<file path="src/rtl/cursor_select.sv">
// cursor_select: input stage in front of the cat-trap game FSM.
// Synchronizes and debounces the five board buttons, keeps a wrapping
// cursor over the board and issues valid/ready placement requests.
// Optional feature macro: CURSOR_AUTO_REPEAT_EN (auto-repeat of held
// direction buttons every REPEAT_CYCLES).
module cursor_select #(
  parameter int ROWS            = 6,
  parameter int COLS            = 7,
  parameter int DEBOUNCE_CYCLES = 500000,
  parameter int REPEAT_CYCLES   = 25000000
) (
  input  logic       Clk,
  input  logic       Reset,
  input  logic       enable,
  input  logic       Up_b,
  input  logic       Down_b,
  input  logic       Left_b,
  input  logic       Right_b,
  input  logic       Center_b,
  input  logic       cell_blocked,
  input  logic       place_ready,
  output logic       place_valid,
  output logic [3:0] place_row,
  output logic [3:0] place_col,
  output logic [3:0] cursor_row,
  output logic [3:0] cursor_col,
  output logic       place_reject
);

  localparam int NBTN       = 5;
  localparam int BTN_UP     = 0;
  localparam int BTN_DOWN   = 1;
  localparam int BTN_LEFT   = 2;
  localparam int BTN_RIGHT  = 3;
  localparam int BTN_CENTER = 4;

  localparam int CNT_W = $clog2(DEBOUNCE_CYCLES + 1);
  localparam logic [CNT_W-1:0] CNT_LAST = CNT_W'(DEBOUNCE_CYCLES - 1);

  localparam logic [3:0] ROW_LAST = 4'(ROWS - 1);
  localparam logic [3:0] COL_LAST = 4'(COLS - 1);

  typedef enum logic [1:0] {
    DEB_IDLE,
    DEB_CONFIRM_HI,
    DEB_HELD,
    DEB_CONFIRM_LO
  } deb_state_e;

  logic [NBTN-1:0] raw;
  logic [NBTN-1:0] sync1_q;
  logic [NBTN-1:0] sync2_q;
  logic [NBTN-1:0] press_q;
  deb_state_e      state_q [NBTN];
  logic [CNT_W-1:0] cnt_q  [NBTN];

  logic [3:0] step;

  logic       valid_q, valid_d;
  logic [3:0] prow_q, prow_d;
  logic [3:0] pcol_q, pcol_d;
  logic [3:0] crow_q, crow_d;
  logic [3:0] ccol_q, ccol_d;
  logic       reject_q, reject_d;

  assign raw = {Center_b, Right_b, Left_b, Down_b, Up_b};

  // Two-flop synchronizers feeding one debounce FSM per button; a press
  // pulse fires once when a high level has been confirmed long enough.
  always_ff @(posedge Clk) begin
    if (Reset) begin
      sync1_q <= '0;
      sync2_q <= '0;
      press_q <= '0;
      for (int i = 0; i < NBTN; i++) begin
        state_q[i] <= DEB_IDLE;
        cnt_q[i]   <= '0;
      end
    end else begin
      sync1_q <= raw;
      sync2_q <= sync1_q;
      for (int i = 0; i < NBTN; i++) begin
        press_q[i] <= 1'b0;
        case (state_q[i])
          DEB_IDLE: begin
            if (sync2_q[i]) begin
              state_q[i] <= DEB_CONFIRM_HI;
              cnt_q[i]   <= '0;
            end
          end
          DEB_CONFIRM_HI: begin
            if (!sync2_q[i]) begin
              state_q[i] <= DEB_IDLE;
            end else if (cnt_q[i] == CNT_LAST) begin
              state_q[i] <= DEB_HELD;
              press_q[i] <= 1'b1;
            end else begin
              cnt_q[i] <= cnt_q[i] + 1'b1;
            end
          end
          DEB_HELD: begin
            if (!sync2_q[i]) begin
              state_q[i] <= DEB_CONFIRM_LO;
              cnt_q[i]   <= '0;
            end
          end
          DEB_CONFIRM_LO: begin
            if (sync2_q[i]) begin
              state_q[i] <= DEB_HELD;
            end else if (cnt_q[i] == CNT_LAST) begin
              state_q[i] <= DEB_IDLE;
            end else begin
              cnt_q[i] <= cnt_q[i] + 1'b1;
            end
          end
          default: begin
            state_q[i] <= DEB_IDLE;
            cnt_q[i]   <= '0;
          end
        endcase
      end
    end
  end

`ifdef CURSOR_AUTO_REPEAT_EN
  localparam int RPT_W = $clog2(REPEAT_CYCLES + 1);
  localparam logic [RPT_W-1:0] RPT_LAST = RPT_W'(REPEAT_CYCLES - 1);

  logic [RPT_W-1:0] rptCnt_q [4];
  logic [3:0]       rpt_q;

  // While a direction button stays held, emit an extra step pulse every
  // REPEAT_CYCLES; the count restarts whenever the button leaves HELD.
  always_ff @(posedge Clk) begin
    if (Reset) begin
      rpt_q <= '0;
      for (int i = 0; i < 4; i++) begin
        rptCnt_q[i] <= '0;
      end
    end else begin
      for (int i = 0; i < 4; i++) begin
        rpt_q[i] <= 1'b0;
        if (state_q[i] == DEB_HELD) begin
          if (rptCnt_q[i] == RPT_LAST) begin
            rpt_q[i]    <= 1'b1;
            rptCnt_q[i] <= '0;
          end else begin
            rptCnt_q[i] <= rptCnt_q[i] + 1'b1;
          end
        end else begin
          rptCnt_q[i] <= '0;
        end
      end
    end
  end

  assign step = press_q[3:0] | rpt_q;
`else
  assign step = press_q[3:0];
`endif

  // Cursor movement, placement request and handshake; only one action per
  // cycle, Center first, and all presses are dropped while a request waits.
  always_comb begin
    valid_d  = valid_q;
    prow_d   = prow_q;
    pcol_d   = pcol_q;
    crow_d   = crow_q;
    ccol_d   = ccol_q;
    reject_d = 1'b0;
    if (valid_q) begin
      if (!enable || place_ready) begin
        valid_d = 1'b0;
      end
    end else if (enable) begin
      if (press_q[BTN_CENTER]) begin
        if (cell_blocked) begin
          reject_d = 1'b1;
        end else begin
          valid_d = 1'b1;
          prow_d  = crow_q;
          pcol_d  = ccol_q;
        end
      end else if (step[BTN_UP]) begin
        crow_d = (crow_q == 4'd0) ? ROW_LAST : crow_q - 4'd1;
      end else if (step[BTN_DOWN]) begin
        crow_d = (crow_q == ROW_LAST) ? 4'd0 : crow_q + 4'd1;
      end else if (step[BTN_LEFT]) begin
        ccol_d = (ccol_q == 4'd0) ? COL_LAST : ccol_q - 4'd1;
      end else if (step[BTN_RIGHT]) begin
        ccol_d = (ccol_q == COL_LAST) ? 4'd0 : ccol_q + 4'd1;
      end
    end
  end

  // Register cursor, request and reject state.
  always_ff @(posedge Clk) begin
    if (Reset) begin
      valid_q  <= 1'b0;
      prow_q   <= '0;
      pcol_q   <= '0;
      crow_q   <= '0;
      ccol_q   <= '0;
      reject_q <= 1'b0;
    end else begin
      valid_q  <= valid_d;
      prow_q   <= prow_d;
      pcol_q   <= pcol_d;
      crow_q   <= crow_d;
      ccol_q   <= ccol_d;
      reject_q <= reject_d;
    end
  end

  assign place_valid  = valid_q;
  assign place_row    = prow_q;
  assign place_col    = pcol_q;
  assign cursor_row   = crow_q;
  assign cursor_col   = ccol_q;
  assign place_reject = reject_q;

endmodule
</file>
<file path="config.mk">
export PLATFORM = asap7
export DESIGN_NAME = cursor_select
export DESIGN_NICKNAME = d
export VERILOG_FILES = /design/src/rtl/cursor_select.sv
export SDC_FILE = /design/constraint.sdc
export NUM_CORES = 1
export LEC_CHECK = 0
export BUFFER_PORTS_ARGS = -buffer_cell BUFx4_ASAP7_75t_R
export CAP_MARGIN = 20
export CORE_MARGIN = 2
export CORE_UTILIZATION = 40
export CORNER = BC
export CTS_CLUSTER_SIZE = 14
export DETAILED_ROUTE_END_ITERATION = 10
export PLACE_DENSITY = 0.67
export SYNTH_ARGS = -nofsm -noshare
export SYNTH_HDL_FRONTEND = slang
export SYNTH_SLANG_ARGS = --single-unit
</file>
<file path="constraint.sdc">
# times in ps, capacitances in fF
create_clock -name Clk -period 274 [get_ports Clk]
set_input_delay 41.1 -clock Clk [delete_from_list [all_inputs] [get_ports Clk]]
set_output_delay 41.1 -clock Clk [all_outputs]
set_load 1 [all_outputs]
</file>
# Yosys cells after proc, flatten, opt, wreduce, memory -nomap -nowiden
# Memory sizes are Yosys's and may differ from the RTL's.
# Cells that the tools add are included.
[word_totals]
register_bits = 33
mem_bits_ro = 0
inputBits = 10
latchBits = 0
wordCells = 339
ramBits = 105
output_inout_bits = 18
n_memories = 2
[classes]
div_mod_pow = 0
n_reduce_logical = 15
mul = 0
shifts = 0
n_lt_le_gt_ge = 0
n_eq_ne = 22
n_mux = 226
addsub = 9
bitwise = 56
[memory_table]
columns = ["name", "words", "width", "read_ports", "rd_clocked_by_memory_dff", "wr", "line_no", "text"]
rows = [
  ["cnt_q", 5, 19, 5, 0, 5, "55", "logic [CNT_W-1:0] cnt_q [NBTN];"],
  ["state_q", 5, 2, 5, 0, 5, "54", "deb_state_e state_q [NBTN];"],
]
[ops]
columns = ["operator", "n"]
rows = [
  ["$mux 19", 20],
  ["$mux 1", 168],
  ["$add 19x1->19 const B", 5],
  ["$eq 19x19->1 const B", 5],
  ["$mux 2", 30],
  ["$or 1x1->1", 50],
  ["$mux 4", 8],
  ["$eq 2x2->1 const B", 10],
  ["$eq 2x1->1 const B", 5],
  ["$logic_not 2->1", 5],
  ["$add 4x1->4 const B", 2],
  ["$eq 4x3->1 const B", 2],
  ["$logic_not 4->1", 2],
  ["$reduce_and 4->1", 2],
  ["$sub 4x1->4 const B", 2],
  ["$not 1->1", 6],
  ["$reduce_and 6->1", 1],
  ["$reduce_bool 2->1", 2],
  ["$reduce_or 4->1", 1],
  ["$logic_not 1->1", 1],
  ["$logic_or 1x1->1", 1],
]

# Depth between registers and ports, before layout
# Gate-level depths: netlist of run 1.
[depth]
depth_word = 10
depth_mapped = 8
ltp_nobuf = 6

# Worst setup path before layout of run 1
# Ideal clock, no wire load.
[synth_timing]
path_type = "register -> register"
startpoint = "mem cnt_q[0][0] in the netlist's numbering"
endpoint = "mem cnt_q[0][18] in the netlist's numbering"
path_buffers = 1
path_slack_ps = 16.0
period_less_slack_ps = 258.0
path_stages_with_launch = 8
required_ps = 259.0
arrival_ps = 242.9
path_cell_list = "DFFHQNx1 OR4x1 OR5x1 OR5x1 BUFx2 OR4x1 XOR2x2 AND2x2"
[synth_lines]
columns = ["element", "line_no"]
rows = [
  ["start: declaration", "55"],
]

==> summary.txt, run 1 <==
Timing
  – TNS Setup: 0 ps
  – Hold slack: 3.92 ps
  – Slew Limit Fails: 0
  – Minimum clock period: roughly 260 ps
  – Worst Setup Slack, final: 18.7 ps
  – RSZ-0062 raised after global routing: no
  – Worst Tran Pin Value: ~120 ps
  – Max-slew headroom: between 60% and 70%
  – Final setup viols: 0
  – Final hold viol count: 0
  – Period utilization: 93.2%
  – Fmax: between 3 and 4 GHz
  – Worst Clk Skew: roughly 7.4 ps

Worst hold path
  – Hold Path Class: in2reg

Critical path
  – Critical Path RT: 327 ps
  – Crit-path max FO: 6
  – Crit. End Element: flop
  – Critical Path Start Type: flop
  – CP Cell Sequence: OR4x1 > OR5x1 > OR5x1 > BUFx3 > OR4x1 > NAND2x1 > OA211x2
  – Slowest CP cell: OR5x1
  – Crit-path max cell delay: 45 ps
  – Worst Path Class, Setup: reg2reg
  – CP Data Arrival Time: 308 ps

Synthesis
  – Post-Syn Area: 99.0 sq um
  – Cell with the most instances after synthesis: DFFHQNx1
  – Ranking of synthesized cells by area: DFFHQNx1 (41%), AO21x1 (5.1%), OAI21x1 (5.1%)
  – Syn_nets: 785
  – Post-synth top area share: 40.7%
  – Synth warnings: 1
  – Register area share after synthesis: between 40% and 50%
  – Register bit total from synthesis: between 100 and 150
  – Most used DFF post-synth: DFFHQNx1
  – Syn avg cell area: between 0.1 and 0.15 sq um
  – Top post-synthesis cells by count: DFFHQNx1 (138), INVx1 (95), AO21x1 (58)
  – Netlist cell types: 29
  – Syn Inst Count: 775
  – Largest area contributor in the netlist: DFFHQNx1
  – Share of synthesized registers carrying an async set or reset: 0%

Die
  – Core area: about 240 sq um
  – Number of I/O pins: 28
  – Die ar.: 389 sq um
  – Die height: 19.7 um
  – DIE WIDTH: 19.7 um
  – Initial core utilization: 41.1%
  – Num rows: 57

Drt
  – Post-Route WL: 1630 um
  – Drt pass-1 iters: 4
  – Initial DRC count: about 140
  – Antenna-violating nets left: 0
  – Remaining DRCs: 0
  – WL M3: 768 um
  – DR WL/cell: approximately 1.8 um
  – WL M2: 737 um
  – M4 wire len: around 96 um
  – Vias: 6,580
  – Vias/cell: 7.08

Clocking
  – CTS root buf: BUFx4
  – CTS H-Tree Depth: 4
  – Clock Path Buffers: 2
  – Clock latency on the worst-skew pair: 64 ps
  – CTS tree: built
  – Clock slew at reported path FFs: 11 ps
  – CTS Sinks: 138
  – Num CTS Buffers: 17
  – Post-CTS Setup Bufs: 0
  – PostCTS Resize Cnt: 0
  – Cts hold-fix bufs: 5

Layout
  – Area Overhead vs Synth: 11.0%
  – Ant diodes: 0
  – Share of post-route cells with drive strength above 1: about a quarter
  – Layout Nets: approximately 800
  – Non-filler cells, final: just over 900
  – # fillers: 1,208

Global route
  – First-pass GRT wire length: 2720 um
  – Vias in the first global route: roughly 6,000
  – GRT Overall Usage: 5.15%
  – Global route overflow: 0
  – Largest net degree at the start of global routing: 34

Power
  – Pwr dens: 16,000 nW/um^2
  – Maximum vdd drop: 6140 uV
  – Leakage Power: just over 70 nW

Placed design
  – Post-place setup slack: 18.4 ps
  – GPL Wtd Cong: ~0.55
  – IO buf count: 27
  – Hpwl dp: 1150 um
  – DP Cell Count: 893

Status
  – Status: completed

Flow run
  – Max-Cap Viols: 0
## worst max-delay path, delay by kind of cell (launching register included)
kind | cells | cell delay (ps)
AO/OA/AOI/OAI | 1 | 20
buffers and inverters | 1 | 23
flip-flops | 1 | 45
AND/OR/NAND/NOR | 5 | 155
## metal layers
metal  vias up  track usage (%)  share of wire [%]
M7           -                0                  0
M1        2779                -                  -
M4          33             1.80                5.9
M5           0             1.27                1.8
M2        3585             12.4                 45
M3         183             9.66                 47
M6           0                0                  0
## final cells by class
cell class / count / area [sq um] / share of cell area (%)
Timing Repair Buffer: 45 / 4.30 / 3.92
Tap cell: 114 / 3.32 / 3.03
Clock inverter: 6 / 0.496 / 0.451
Clock buffer: 25 / 5.41 / 4.92
Inverter: 95 / 4.16 / 3.78
Sequential cell: 138 / 40.2 / 36.6
Multi-Input combinational cell: 507 / 51.9 / 47.3
## registers in the layout, summed over array words and instances, names as in the netlist
name,cells
sync1_q,5
place_reject,1
place_valid,1
place_col,4
cursor_row,4
sync2_q,5
press_q,5
cnt_q,95
place_row,4
state_q,10
cursor_col,4
## final timing paths
kind                     from            to  slack [ps]  depth (start not counted)
setup / recovery  cnt_q[0][3]  cnt_q[0][14]          19                          7
hold / removal          Reset    sync2_q[1]           4                          2
setup reg to reg  cnt_q[0][3]  cnt_q[0][14]          19                          7
hold reg to reg    sync1_q[3]    sync2_q[3]          30                          1
## logic make-up (layout without fill, tap and decap cells)
group | count (synthesis) | in the layout | share of synthesized area (%)
AOI/OAI and AO/OA | 193 | 193 | 21.1
and+or+nand+nor | 291 | 291 | 27.7
buffers and inverters | 130 | 171 | 6.87
xor gates and xnor gates | 23 | 23 | 3.73
DFF | 138 | 138 | 40.7
## power by group
group | total [W] | switching, W | internal (W)
combinational | 0.0000815 | 0.0000421 | 0.0000394
clock | 0.000889 | 0.000320 | 0.000569
sequential | 0.000792 | 0.0000158 | 0.000776
total | 0.00176 | 0.000378 | 0.00138
## through the flow
| step | utilization (%) | power [W] | cell area (sq um) |
|---|---|---|---|
| floorplan | - | 0.000883 | 99.0 |
| global placement | 42.9 | 0.000895 | 104 |
| detailed placement | 42.9 | 0.000895 | 104 |
| CTS | 45.5 | 0.00177 | 110 |
| global route | 45.6 | 0.00180 | 110 |
| finish | 45.6 | 0.00176 | 110 |
## cell usage in the layout, fill, tap and decap left out, types with 6 or more instances in the layout
cell type  instances
AND2x2            32
OR3x1             47
OR2x2             24
OAI21x1           43
OR4x1             30
AND3x1            35
BUFx4             28
NOR2x1            30
AND4x1            19
OA211x2           24
BUFx10            16
XOR2x2            10
AO32x1             6
NAND2x1           39
AOI21x1           19
OA21x2            33
AND5x1             9
INVx1             95
OR5x1             21
AO21x1            58
XNOR2x2           13
BUFx3             11
DFFHQNx1         138
BUFx2              6
(Power assumes the default switching activity.)
==> run 2, diff against run 1 <==
--- a/config.mk
+++ b/config.mk
@@ -5,6 +5,7 @@
 export SDC_FILE = /design/constraint.sdc
 export NUM_CORES = 1
 export LEC_CHECK = 0
+export ABC_AREA = 1
 export BUFFER_PORTS_ARGS = -buffer_cell BUFx4_ASAP7_75t_R
 export CAP_MARGIN = 20
 export CORE_MARGIN = 2
==> run 2 against run 1 <==
Net effect:
- global-route usage fell by 0.28 points
- power rose by 5.4%
- utilization fell by 0.63 points
- synthesized cell count rose by 26%
- final cell count rose by 24%
- maximum frequency rose by 5.4%
- via count rose by 15%
- clock power rose by 12%
- first-iteration DRC count rose by 31%
- critical path depth rose by 2
- clock skew fell by 3.0 ps
- critical endpoint is now cnt_q[0][4]
==> summary.txt, run 2 <==
Synthesis
  – Post-Syn Area: 122 sq um (+24%)
  – Largest area contributor in the netlist: DFFHQNx1
  – Most used DFF post-synth: DFFHQNx1
  – Register bit total from synthesis: 138 (unchanged)
  – Register area share after synthesis: 32.9% (-7.8 points)
  – Share of synthesized registers carrying an async set or reset: 0% (unchanged)
  – Ranking of synthesized cells by area: DFFHQNx1 (33%), NAND2x1 (9.0%), NOR2x1 (7.0%)
  – Cell with the most instances after synthesis: INVx1
  – Syn Inst Count: 973 (+26%)
  – Top post-synthesis cells by count: INVx1 (144), DFFHQNx1 (138), NAND2x1 (126)
  – Post-synth top area share: 32.9% (-7.8 points)
  – Synth warnings: 1 (unchanged)
  – Syn_nets: 983 (+25%)
  – Syn avg cell area: 0.126 sq um (-1.5%)
  – Netlist cell types: 36 (+24%)

Clocking
  – Num CTS Buffers: 17 (unchanged)
  – Clock slew at reported path FFs: 13 ps (+2 ps)
  – CTS H-Tree Depth: 4 (unchanged)
  – CTS tree: built
  – CTS Sinks: 138 (unchanged)
  – CTS root buf: BUFx4
  – PostCTS Resize Cnt: 0 (unchanged)
  – Clock latency on the worst-skew pair: 63 ps (about the same)
  – Clock Path Buffers: 2 (unchanged)

Power
  – Maximum vdd drop: 4740 uV (-23%)
  – Pwr dens: 13,700 nW/um^2 (-14%)
  – Leakage Power: 85.6 nW (+21%)

Drt
  – DR WL/cell: 1.55 um (-12%)
  – WL M2: 826 um (+12%)
  – Drt pass-1 iters: 3 (-1)
  – Antenna-violating nets left: 0 (unchanged)
  – WL M3: 849 um (+11%)
  – Remaining DRCs: 0 (unchanged)
  – Post-Route WL: 1790 um (+9.5%)
  – Initial DRC count: 178 (+31%)
  – Vias/cell: 6.55 (-7.5%)
  – Vias: 7,548 (+15%)
  – M4 wire len: 79 um (-18%)

Global route
  – First-pass GRT wire length: 3070 um (+13%)
  – Routing usage on M2: 11.8% (-0.62 points)
  – Largest net degree at the start of global routing: 29 (-15%)
  – Global route overflow: 0 (unchanged)
  – Vias in the first global route: 7,049 (+17%)
  – M3 GRT Util: 9.37% (-0.28 points)
  – Busiest grt layer: M2
  – GR Util M4: 1.17% (-0.63 points)
  – GRT Overall Usage: 4.86% (-0.28 points)

Placed design
  – IO buf count: 27 (unchanged)
  – GPL Wtd Cong: 0.543 (-1.6%)
  – Hpwl dp: 1340 um (+17%)
  – DP Cell Count: 1,115 (+25%)

Flow run
  – Max-Cap Viols: 0 (unchanged)

Critical path
  – Worst Path Class, Setup: reg2reg
  – Crit-path max FO: 8 (+2)
  – Crit. End Element: flop
  – CP Data Arrival Time: 290 ps (-18 ps)
  – Slowest CP cell: DFFHQNx1
  – Crit-path max cell delay: 58 ps (+13 ps)
  – Critical Path Start Type: flop
  – Worst path bufs/invs: 3 (+2)
  – Critical Path RT: 322 ps (-5 ps)
  – Delay-heaviest family, CP: simple AND/OR/NAND/NOR gates
  – CP dominant cell by count: NOR2x2
  – CP Cell Sequence: NOR2x2 > NAND2x2 > INVx4 > NAND3x2 > NOR2x2 > NOR2x2 > INVx1 > BUFx3 > OAI22x1

Die
  – Die ar.: 462 sq um (+19%)
  – Core area: 300 sq um (+25%)
  – Die height: 21.5 um (+8.9%)
  – Num rows: 64 (+12%)
  – Number of I/O pins: 28 (unchanged)
  – Initial core utilization: 40.7% (-0.35 points)
  – DIE WIDTH: 21.5 um (+8.9%)

Timing
  – Period utilization: 88.4% (-4.8 points)
  – Max-slew headroom: 73.7% (+10 points)
  – Worst Tran Pin Value: 84.2 ps (-32.4 ps)
  – TNS Setup: 0 ps (unchanged)
  – Final setup viols: 0 (unchanged)
  – Fmax: 4.13 GHz (+5.4%)
  – Slew Limit Fails: 0 (unchanged)
  – RSZ-0062 raised after global routing: no
  – Worst Clk Skew: 4.33 ps (-3.04 ps)
  – Minimum clock period: 242 ps (-13.1 ps)
  – Final hold viol count: 0 (unchanged)

Layout
  – Top Registers: cnt_q (95), state_q (10)
  – Most flops, register: cnt_q
  – Area Overhead vs Synth: 10.4%
  – Register area: 40.2 sq um (unchanged)
  – Ant diodes: 0 (unchanged)
  – Area of the multi-input gates: 72.6 sq um (+40%)
  – Non-filler cells, final: 1,153 (+24%)
  – Commonest non-fill, non-tap cell in the layout: INVx1
  – Largest register FFs: 95 (unchanged)
  – Layout Nets: 1,022 (+26%)
  – # fillers: 1,440 (+19%)
  – Commonest non-fill, non-tap cells in the layout: INVx1 (144), DFFHQNx1 (138), NAND2x1 (126)
  – Share of post-route cells with drive strength above 1: 22.2% (-4.1 points)

Status
  – Status: completed

Worst hold path
  – Hold Path Class: in2reg
-- run 2: cell types whose count changed after synthesis, sizes merged, moves of 21 or more --
cell | previous run | this run
NAND2 | 39 | 130
INV | 95 | 151
OR2 | 24 | 2
OA211 | 24 | 2
NAND3 | 0 | 36
OAI22 | 4 | 30
OR3 | 47 | 5
OAI21 | 43 | 64
AO21 | 58 | 24
NOR2 | 30 | 106
XOR2 | 10 | 41
-- run 2: worst paths after layout --
path	slack [ps]	depth (start not counted)	startpoint	end
worst max-delay path	32	9	cnt_q[0][0]	cnt_q[0][4]
worst min-delay path	7	3	cell_blocked	place_reject
worst max register to register	32	9	cnt_q[0][0]	cnt_q[0][4]
worst min register to register	30	1	sync1_q[0]	sync2_q[0]
-- run 2: cells by family (layout without fill, tap and decap cells) --
group | Yosys count | count (layout) | synth area share [%]
AO/OA/AOI/OAI | 201 | 201 | 19.3
XOR/XNOR | 49 | 49 | 6.42
buffers and inverters | 179 | 231 | 7.76
flip-flops | 138 | 138 | 32.9
AND/OR/NAND/NOR | 406 | 406 | 33.6
-- run 2: cell type report --
| class | count | share of cell area (%) |
|---|---|---|
| multi-input combinational | 656 | 53.8 |
| sequential | 138 | 29.8 |
| inverter | 151 | 4.99 |
| clock buffer | 26 | 4.53 |
| timing repair buffer | 48 | 3.42 |
| tap | 128 | 2.76 |
| clock inverter | 6 | 0.745 |
-- run 2: per-layer routing --
metal | share of wire (%) | up-vias
M6 | 0 | 0
M1 | - | 3241
M3 | 48 | 190
M7 | 0 | -
M5 | 1.8 | 0
M4 | 4.4 | 25
M2 | 46 | 4092
-- run 2: stage by stage --
| stage | hold slack, ps | instance area, sq um | total power, W | worst slack (ps) | utilization, % |
|---|---|---|---|---|---|
| 2_1_floorplan | 32.8 | 122 | 0.000874 | 52.3 | - |
| 3_3_place_gp | 33.0 | 127 | 0.000883 | 21.5 | 42.4 |
| 3_5_place_dp | 33.1 | 127 | 0.000883 | 18.9 | 42.4 |
| 4_1_cts | 4.39 | 135 | 0.00187 | 33.2 | 44.9 |
| 5_1_grt | 3.78 | 135 | 0.00189 | 24.0 | 44.9 |
| 6_report | 7.17 | 135 | 0.00186 | 31.7 | 44.9 |
-- run 2: tightest hold or removal path, delay by kind of cell --
kind / cells / cell delay, ps
buffers and inverters: 2 / 28
AND/OR/NAND/NOR: 1 / 12
-- run 2: report_power, final --
part | switching (W) | internal (W)
clock network | 0.000340 | 0.000656
registers | 0.0000117 | 0.000775
logic | 0.0000432 | 0.0000302
total | 0.000395 | 0.00146
-- run 2: what timing repair did --
action / in CTS / in global routing
endpoints found under the hold margin: 6 / 0
hold buffers: 6 / 0
setup buffers: 0 / 0
endpoints found under the setup margin: 0 / 0
==> run 3, diff against run 2 <==
--- a/config.mk
+++ b/config.mk
@@ -14,6 +14,7 @@
 export CTS_CLUSTER_SIZE = 14
 export DETAILED_ROUTE_END_ITERATION = 10
 export PLACE_DENSITY = 0.67
+export SETUP_SLACK_MARGIN = 50.0
 export SYNTH_ARGS = -nofsm -noshare
 export SYNTH_HDL_FRONTEND = slang
 export SYNTH_SLANG_ARGS = --single-unit
==> run 3 against run 2 <==
Net effect:
- sequential cell count stayed put
- routed wire length is 1.6% higher
- worst hold slack better by 0.082 ps
- non-clock buffer count is 24 higher
- clock power hardly changed
- clock skew is 0.10 ps higher
- critical path depth is 1 higher
- highest routed layer unchanged
==> summary.txt, run 3 (synthesis gave the netlist of run 2 again) <==
Status
  – Status: completed

Drt
  – Remaining DRCs: 0 (unchanged)
  – Vias/cell: 6.48 (-0.97%)
  – Drt pass-1 iters: 2 (-1)
  – WL M2: 837 um (+1.3%)
  – Initial DRC count: 159 (-11%)
  – Antenna-violating nets left: 0 (unchanged)
  – M4 wire len: 85 um (+7.6%)
  – WL M3: 864 um (+1.8%)
  – Vias: 7,630 (+1.1%)
  – Post-Route WL: 1820 um (+1.6%)
  – DR WL/cell: 1.54 um (-0.45%)

Layout
  – Share of post-route cells with drive strength above 1: 26.4% (+4.2 points)
  – Register area: 40.4 sq um (+0.47%)
  – Top Registers: cnt_q (95), state_q (10)
  – Commonest non-fill, non-tap cells in the layout: INVx1 (140), DFFHQNx1 (125), NAND2x1 (124)
  – Layout Nets: 1,046 (+2.3%)
  – Ant diodes: 0 (unchanged)
  – Area Overhead vs Synth: 13.1%
  – Most flops, register: cnt_q
  – Largest register FFs: 95 (unchanged)
  – # fillers: 1,440 (unchanged)
  – Non-filler cells, final: 1,177 (+2.1%)
  – Commonest non-fill, non-tap cell in the layout: INVx1
  – Area of the multi-input gates: 73.1 sq um (+0.68%)

Worst hold path
  – Hold Path Class: in2reg
  – Hold_sp: cell_blocked
  – Hold EP: place_reject
  – Hold Path Depth: 3 (unchanged)

Clocking
  – CTS root buf: BUFx4
  – CTS tree: built
  – Clock slew at reported path FFs: 12 ps (about the same)
  – Clock latency on the worst-skew pair: 63 ps (about the same)
  – CTS H-Tree Depth: 4 (unchanged)
  – Num CTS Buffers: 17 (unchanged)
  – CTS Sinks: 138 (unchanged)
  – Clock Path Buffers: 2 (unchanged)

Die
  – Die ar.: 462 sq um (unchanged)
  – Core area: 300 sq um (unchanged)
  – Die height: 21.5 um (unchanged)
  – Num rows: 64 (unchanged)
  – Initial core utilization: 40.7% (unchanged)
  – DIE WIDTH: 21.5 um (unchanged)
  – Number of I/O pins: 28 (unchanged)

Timing
  – Max-slew headroom: 84.0% (+10 points)
  – Minimum clock period: 216 ps (-26.2 ps)
  – Worst Clk Skew: 4.44 ps (+0.105 ps)
  – Worst Setup Slack, final: 57.9 ps (+26.2 ps)
  – Fmax: 4.63 GHz (+12%)
  – Hold slack: 7.26 ps (+0.0816 ps)
  – TNS Setup: 0 ps (unchanged)
  – Final setup viols: 0 (unchanged)
  – Period utilization: 78.9% (-9.5 points)
  – Slew Limit Fails: 0 (unchanged)
  – RSZ-0062 raised after global routing: yes
  – Final hold viol count: 0 (unchanged)
  – Worst Tran Pin Value: 51.1 ps (-33.1 ps)

Power
  – Leakage Power: 89.8 nW (+4.9%)
  – Maximum vdd drop: 4780 uV (+0.82%)
  – Pwr dens: 13,500 nW/um^2 (-1.7%)
  – Total power: 0.00187 W (+0.63%)

Critical path
  – Worst R2R Path Depth: 10 (+1)
  – Critical Path Start Type: flop
  – Crit-path max FO: 8 (unchanged)
  – Reg-to-Reg End: cnt_q[0][1]
  – Reg2reg start: cnt_q[0][13]
  – CP Data Arrival Time: 273 ps (-18 ps)
  – Worst Path Class, Setup: reg2reg
  – Crit. End Element: flop
  – Critical Path RT: 331 ps (+8 ps)
  – Worst reg-to-reg setup slack: 58 ps (+26 ps)

Placed design
  – GPL Wtd Cong: 0.543 (unchanged)
  – Hpwl dp: 1340 um (unchanged)
  – DP Cell Count: 1,115 (unchanged)
  – IO buf count: 27 (unchanged)
  – Post-place setup slack: 18.9 ps (unchanged)

Flow run
  – Max-Cap Viols: 0 (unchanged)

Global route
  – First-pass GRT wire length: 3100 um (+0.94%)
  – Global route overflow: 0 (unchanged)
  – Largest net degree at the start of global routing: 29 (unchanged)
  – Vias in the first global route: 7,084 (+0.50%)
  – GRT Overall Usage: 4.91% (+0.044 points)
-- run 3: changes by cell type in the layout (fill, tap and decap cells not counted), moves of 6 or more --
cell      delta
BUFx6f       +6
BUFx3       +17
DFFHQNx1    -13
DFFHQNx2    +13
-- run 3: routing by layer --
metal  up-vias  GRT usage (%)  share of wire (%)
M7           -              0                  0
M6           0              0                  0
M5           0           1.32                1.6
M4          25           1.17                4.7
M3         199           9.37                 48
M2        4118           12.0                 46
M1        3288              -                  -
-- run 3: repair_timing --
action / 4_1_cts / 5_1_grt
gates cloned: 0 / 0
endpoints found under the hold margin: 6 / 0
endpoints found under the setup margin: 57 / 40
setup buffers: 12 / 12
pin swaps: 5 / 4
hold buffers: 6 / 0
gates resized for setup: 11 / 20
-- run 3: metrics by stage --
step,cell area [sq um],util [%]
floorplan,122,-
global placement,127,42.4
detailed placement,127,42.4
CTS,137,45.5
global route,138,46.0
finish,138,46.0
-- run 3: area by class of cell --
class	instances	share of cell area (%)
multi-input combinational	656	52.8
sequential	138	29.2
timing repair buffer	72	5.13
inverter	151	4.93
clock buffer	26	4.43
tap	128	2.70
clock inverter	6	0.727
-- run 3: how the worst max path moves through the flow --
stage | end | from
final | cnt_q[0][1] | cnt_q[0][13]
after global routing | cnt_q[3][13] | cnt_q[3][8]
after CTS | cnt_q[3][18] | cnt_q[3][12]
after detailed placement | cnt_q[0][8] | Reset
after global placement | cnt_q[0][1] | Reset
after floorplan | cnt_q[1][10] | cnt_q[1][0]
-- run 3: worst max-delay path, stage by stage, from the launching register on --
cell	delay, ps
DFFHQNx1	46
INVx1	18
NAND2x1	13
NOR2x1	15
NAND3x2	15
NOR2x2	14
NOR2x2	20
NOR2x2	20
NAND2x2	16
BUFx6f	18
OAI22x1	10
-- run 3: report_power, final --
group	leakage [nW]	internal, W	switching [W]
clock	6.46	0.000656	0.000340
combinational	60.0	0.0000369	0.0000458
sequential	23.3	0.000776	0.0000127
total	89.8	0.00147	0.000399
